==> src/rtl/neuron_mac_sequencer.sv <==
// ReLU(sum w*x + b) over N_INPUTS pairs through one shared multiplier; f valid 2 edges after last accept.
// Input taken only in RUN (in_ready Moore); result held with out_valid until out_ready.
module neuron_mac_sequencer #(
  parameter int N_INPUTS = 4,
  parameter int W        = 32
) (
  input  logic         clock,
  input  logic         reset,
  input  logic         start,
  input  logic [W-1:0] b,
  input  logic         in_valid,
  output logic         in_ready,
  input  logic [W-1:0] in_x,
  input  logic [W-1:0] in_w,
  output logic         out_valid,
  input  logic         out_ready,
  output logic [W-1:0] f,
  output logic         busy
);

  localparam int CW = (N_INPUTS > 1) ? $clog2(N_INPUTS) : 1;
  localparam logic [CW-1:0] LAST = CW'(N_INPUTS - 1);

  typedef enum logic [2:0] {
    S_IDLE,
    S_RUN,
    S_DRAIN,
    S_FINISH,
    S_OUT
  } state_t;

  state_t        state_q, state_d;
  logic [CW-1:0] cnt_q, cnt_d;
  logic [W-1:0]  bias_q, bias_d;
  logic [W-1:0]  prod_q, prod_d;
  logic          prod_vld_q, prod_vld_d;
  logic [W-1:0]  acc_q, acc_d;
  logic [W-1:0]  f_q, f_d;
  logic          out_valid_q, out_valid_d;
  logic [W-1:0]  sum;
  logic          hs;

  assign in_ready  = (state_q == S_RUN);
  assign busy      = (state_q != S_IDLE);
  assign out_valid = out_valid_q;
  assign f         = f_q;
  assign hs        = in_valid && in_ready;

  always_comb begin
    state_d     = state_q;
    cnt_d       = cnt_q;
    bias_d      = bias_q;
    prod_d      = prod_q;
    prod_vld_d  = 1'b0;
    acc_d       = prod_vld_q ? (acc_q + prod_q) : acc_q;
    f_d         = f_q;
    out_valid_d = out_valid_q;
    sum         = acc_q + bias_q;

    case (state_q)
      S_IDLE: begin
        if (start) begin
          bias_d  = b;
          acc_d   = '0;
          cnt_d   = '0;
          state_d = S_RUN;
        end
      end
      S_RUN: begin
        if (hs) begin
          // Low W bits of the product are the same for signed and unsigned operands.
          prod_d     = in_x * in_w;
          prod_vld_d = 1'b1;
          cnt_d      = cnt_q + CW'(1);
          if (cnt_q == LAST) state_d = S_DRAIN;
        end
      end
      S_DRAIN: begin
        state_d = S_FINISH;
      end
      S_FINISH: begin
        f_d         = sum[W-1] ? '0 : sum;
        out_valid_d = 1'b1;
        state_d     = S_OUT;
      end
      S_OUT: begin
        if (out_ready) begin
          out_valid_d = 1'b0;
          state_d     = S_IDLE;
        end
      end
      default: begin
        state_d = S_IDLE;
      end
    endcase
  end

  always_ff @(posedge clock) begin
    if (reset) begin
      state_q     <= S_IDLE;
      cnt_q       <= '0;
      bias_q      <= '0;
      prod_q      <= '0;
      prod_vld_q  <= 1'b0;
      acc_q       <= '0;
      f_q         <= '0;
      out_valid_q <= 1'b0;
    end else begin
      state_q     <= state_d;
      cnt_q       <= cnt_d;
      bias_q      <= bias_d;
      prod_q      <= prod_d;
      prod_vld_q  <= prod_vld_d;
      acc_q       <= acc_d;
      f_q         <= f_d;
      out_valid_q <= out_valid_d;
    end
  end

endmodule
==> config.mk <==
export PLATFORM = ihp-sg13g2
export DESIGN_NAME = neuron_mac_sequencer
export DESIGN_NICKNAME = d
export VERILOG_FILES = /design/src/rtl/neuron_mac_sequencer.sv
export SDC_FILE = /design/constraint.sdc
export NUM_CORES = 2
export LEC_CHECK = 0
export ABC_AREA = 1
export BUFFER_PORTS_ARGS = -buffer_cell sg13g2_buf_2
export CAP_MARGIN = 10
export CORE_UTILIZATION = 41
export DETAILED_ROUTE_END_ITERATION = 12
export GPL_TIMING_DRIVEN = 0
export MAX_ROUTING_LAYER = Metal4
export PLACE_DENSITY_LB_ADDON = 0.25
export SYNTH_ARGS = -nofsm -noshare
export SYNTH_HDL_FRONTEND = slang
export SYNTH_SLANG_ARGS = --single-unit
==> constraint.sdc <==
create_clock -name clock -period 5.1 [get_ports clock]
set_input_delay 0.51 -clock clock [delete_from_list [all_inputs] [get_ports clock]]
set_output_delay 0.51 -clock clock [all_outputs]
set_load 0.05 [all_outputs]
# Yosys cells after proc, flatten, opt, wreduce, memory -nomap -nowiden
# Index checks and enable logic that the tools add are counted.
[word_totals] regBits=135 out_inout_bits=35 elab_cells=48
[op_classes] n_addsub=3 multipliers=1 eq_ne=9 mux=15 bitwise=1 n_reduce_logical=11
[op_table] op="$mux W32" n=3
[op_table] op="$add A32 B32 Y32" n=2
[op_table] op="$mul A32 B32 Y32" n=1
[op_table] op="$mux W31" n=1
[op_table] op="$pmux W3 S5" n=1
[op_table] op="$mux W3" n=4
[op_table] op="$eq A3 B2 Y1 const B" n=2
[op_table] op="$reduce_and A2 Y1" n=3
[op_table] op="$mux W2" n=2
[op_table] op="$ne A2 B1 Y1 const B" n=2
[op_table] op="$ne A2 B2 Y1 const B" n=2
[op_table] op="$pmux W2 S2" n=1
[op_table] op="$reduce_and A4 Y1" n=1
[op_table] op="$reduce_bool A2 Y1" n=2
[op_table] op="$eq A3 B1 Y1 const B" n=1
[op_table] op="$eq A3 B3 Y1 const B" n=1
[op_table] op="$logic_not A3 Y1" n=1
[op_table] op="$reduce_and A3 Y1" n=1
[op_table] op="$reduce_bool A3 Y1" n=1
[op_table] op="$add A2 B1 Y2 const B" n=1
[op_table] op="$eq A2 B2 Y1 const B" n=1
[op_table] op="$mux W1" n=2
[op_table] op="$pmux W1 S2" n=1
[op_table] op="$reduce_or A2 Y1" n=1
[op_table] op="2 further kinds" n=2

# Logic depth before layout (Yosys ltp)
[logic_depth] ltp_word=4 depth_mapped=55

# Least setup slack after synthesis
# OpenSTA, ideal clock, no wires.
[synth_timing] path_kind="input to register" start="input in_w[7]" end="register prod_q[30]" setup_ns=0.122 arrival_ns=3.750 required_time_ns=4.978 setup_slack_ns=1.228 cell_stages=35 cell_sequence="buf_8 -> buf_16 -> nand2_1 -> xor2_1 -> xnor2_1 -> xor2_1 -> xnor2_1 -> xnor2_1 -> xnor2_1 -> xor2_1 -> xnor2_1 -> xor2_1 -> xor2_1 -> xnor2_1 -> xnor2_1 -> xnor2_1 -> xor2_1 -> xor2_1 -> or2_1 -> nand2_1 -> nor2_1 -> nand3_1 -> nand2_2 -> nand3_1 -> nand2_2 -> nand3_1 -> nand2_2 -> nand3_1 -> nand2_2 -> nand3_1 -> nand2_2 -> nand2_2 -> nand3_1 -> nand2_2 -> a21oi_2"
[synth_via] elab_chain_cells=1
[synth_rtl] element="start: declaration" line_no="14" text="input logic [W-1:0] in_w,"
[synth_rtl] element="$mul A32 B32 Y32" line_no="72" text="prod_d = in_x * in_w;"
[synth_rtl] element="end signal: assignment" line_no="112" text="prod_q <= prod_d;"
[synth_rtl] element="end: declaration" line_no="35" text="logic [W-1:0] prod_q, prod_d;"
# Every way passes these cells.
# A chain may end at the register's enable or synchronous reset.

# Worst setup path in the final report
[layout_timing] start="input in_x[4]" end="register prod_q[30]"
[layout_via] elab_chain_cells=1
[layout_rtl] element="start: declaration" line_no="13" text="input logic [W-1:0] in_x,"
[layout_rtl] element="$mul A32 B32 Y32" line_no="72"
# Every way passes these cells.

==> summary.md <==
| Metric | Value |
|---|---|
| Slew HR | `87.5%` |
| Post-synth cell types | `32` |
| Top-area cell type share of the netlist area | `14.7%` |
| WP data required | `5.26 ns` |
| IO Pins | `136` |
| CP bufs+invs | `5` |
| Gr ovfl total | `0` |
| Yosys Warn Count | `1` |
| CP max stage cell | `buf_1` |
| Seq/Total Area, Yosys | `13.5%` |
| Largest area contributor in the netlist | `nand2_1` |
| Largest fanout on the critical path | `8` |
| Setup crit end kind | `register` |
| Outcome | `finished with violations` |
| Initial Util | `41.6%` |
| Skew final | `0.0107 ns` |
| TritonRoute pass-1 iters | `5` |
| Vias in the first global route | `26,500` |
| Die area | `144,000 um^2` |
| Worst setup path endpoint | `prod_q[30]$_SDFFE_PP0P_` |
| Fin Setup TNS | `0 ns` |
| Max frequency | `0.212 GHz` |
| DRT antenna net count | `0` |
| Setup bufs post-CTS | `0` |
| Port Buffers | `83` |
| Critical Path Stages | `38` |
| Max Slew Vio Count | `0` |
| Worst path max stage delay | `0.23 ns` |
| Fillcell total | `7,614` |
| Gate count of the mapped netlist | `4,518` |
| Metal4 Use GR | `0.212%` |
| Iteration-0 DRC Markers | `1,236` |
| Setup violations, final | `0` |
| Yosys reg bits | `134` |
| Area delta synth->final | `10.2%` |
| CP Launch Type | `primary input` |
| FP Rows | `90` |
| Final HPWL DP | `96,000 um` |
| Most frequent cells in the layout | `nand2_1, inv_1, xnor2_1` |
| Worst min-delay path class | `register to register` |
| Antenna violations before repair | `1` |
| First-pass GRT wire length | `166,000 um` |
| Via count | `27,300` |
| Metal3 Use GR | `15.8%` |
| Commonest non-fill, non-tap cell in the layout | `nand2_1` |
| Worst Setup SP | `in_x[4]` |
| Die X | `380 um` |
| Failing checks | `fanout limit` |
| Worst-path clk slew | `0.02 ns` |
| Max_cap viols | `0` |
| Kind of critical path | `primary input to register` |
| Total Wirelength | `108,000 um` |
| Post-DR wirelength/cell | `22.0 um` |
| Crit path time final | `4.73 ns` |
| WP data arrival | `4.89 ns` |
| Area contributors post-synth | `nand2_1, xnor2_1, dfrbpq_1` |
| Reg2reg setup slack | `1.07 ns` |
| CTS Root Cell | `buf_16` |
| Tot GR Track Use | `13.2%` |
| Mean post-synth cell area | `10.8 um^2` |
| Cell Area, Synth | `48,800 um^2` |
| Min-Delay Startpoint | `cnt_q[1]$_SDFFE_PP0P_` |
| Worst slew pin tran | `0.314 ns` |
| Final period util | `92.7%` |
| GR Util Metal2 | `22.9%` |
| DRC viols | `0` |
| Clock buffer count from CTS | `49` |
| Share of layout cells above drive strength 1 | `8.53%` |
| Skew-Pair Late Insertion Delay | `0.29 ns` |
| Hold Buf Count CTS | `0` |
| RSZ-0062 raised after global routing | `false` |
| Final #Nets | `5,020` |
| TAP cells | `0` |
| Reg2Reg Capture Point | `f[16]$_SDFFE_PP0P_` |
| H-tree levels | `5` |
| Global route hottest layer | `Metal2` |
| Die Y-Extent | `380 um` |
| Core Footprint | `117,000 um^2` |
| CTS max path bufs | `3` |
| Vias per cell | `5.54` |
| Reg2reg start | `acc_q[1]$_SDFF_PP0_` |
| Clock Sinks | `134` |
| GPL Wtd Cong | `0.571` |
| Max-fanout violation count | `1` |
| Post-CTS resize count | `0` |
| Reg2reg path depth | `42` |
| Post-Route Utilization | `45.8%` |
| CP delay by family, top | `XOR/XNOR gates` |
| Largest net degree at the start of global routing | `17` |
| Hold Fails Final Rpt | `0` |
| TritonCTS clock tree | `built` |
-- through the flow --
stage	cells	hold slack (ns)	cell area, um^2	setup slack [ns]
after CTS	4923	0.289	53700	0.335
after detailed placement	4868	0.284	51500	0.0268
after floorplan	4651	0.262	49700	1.23
after global routing	4924	0.307	53700	0.00818
after global placement	4734	0.273	50500	0.692
final	4924	0.288	53700	0.373
-- Yosys cell counts (all sizes together) --
cell type / n
nand3: 237
nand2: 1089
a21oi: 411
nand2b: 155
tiehi: 1
buf: 225
tielo: 1
nand3b: 7
a21o: 61
xnor2: 470
inv: 494
a22oi: 27
xor2: 416
and2: 67
nor2: 362
or2: 19
nand4: 3
dfrbpq: 134
o21ai: 193
nor2b: 118
dlygate4sd2: 1
nor3: 27
-- flip-flops by register name, indices dropped and copies added (netlist names) --
| register | count |
|---|---|
| acc_q | 32 |
| bias_q | 32 |
| state_q | 3 |
| prod_vld_q | 1 |
| cnt_q | 2 |
| f | 31 |
| prod_q | 32 |
| out_valid | 1 |
-- how the worst min path moves through the flow --
stage	slack, ns	endpoint	depth (start not counted)
5_1_grt	0.31	cnt_q[1]$_SDFFE_PP0P_	2
4_1_cts	0.29	cnt_q[1]$_SDFFE_PP0P_	2
2_1_floorplan	0.26	cnt_q[1]$_SDFFE_PP0P_	2
6_report	0.29	cnt_q[1]$_SDFFE_PP0P_	2
3_5_place_dp	0.28	cnt_q[1]$_SDFFE_PP0P_	2
3_3_place_gp	0.27	cnt_q[1]$_SDFFE_PP0P_	2
-- final cells by class --
| type | count | area [um^2] | share of cell area (%) |
|---|---|---|---|
| antenna | 1 | 5.44 | 0.0101 |
| buffer | 226 | 3200 | 5.96 |
| clock buffer | 49 | 2220 | 4.14 |
| clock inverter | 6 | 32.7 | 0.0608 |
| inverter | 494 | 2720 | 5.07 |
| multi-input combinational | 3662 | 36300 | 67.5 |
| sequential | 134 | 6560 | 12.2 |
| tie | 135 | 980 | 1.82 |
| timing repair buffer | 217 | 1730 | 3.22 |
-- metal layers --
layer,part of all wire (%),vias up,wire [um]
Metal5,0,-,0
Metal4,3.9,0,4190
Metal3,45,517,48400
Metal2,51,12000,55700
Metal1,-,14700,-
-- worst register-to-register path: cells and delay by family, from the launching register on --
kind	cells	stage delay, ns
AOI/OAI and AO/OA	12	1.33
and+or+nand+nor	24	1.81
buffers and inverters	5	0.44
DFF	1	0.17
xor gates and xnor gates	1	0.14
-- cells by family (layout without fill, tap and decap cells) --
family,Yosys count,count (layout),share of synthesized area (%)
and+or+nand+nor,2084,2084,34.3
xor gates and xnor gates,886,886,26.4
buffers and inverters,720,992,12.1
DFF,134,134,13.5
other,2,136,0.0298
AOI/OAI and AO/OA,692,692,13.7
Power is not shown: default switching activity piles up to over one toggle a cycle in this logic, so the estimate is an artifact.
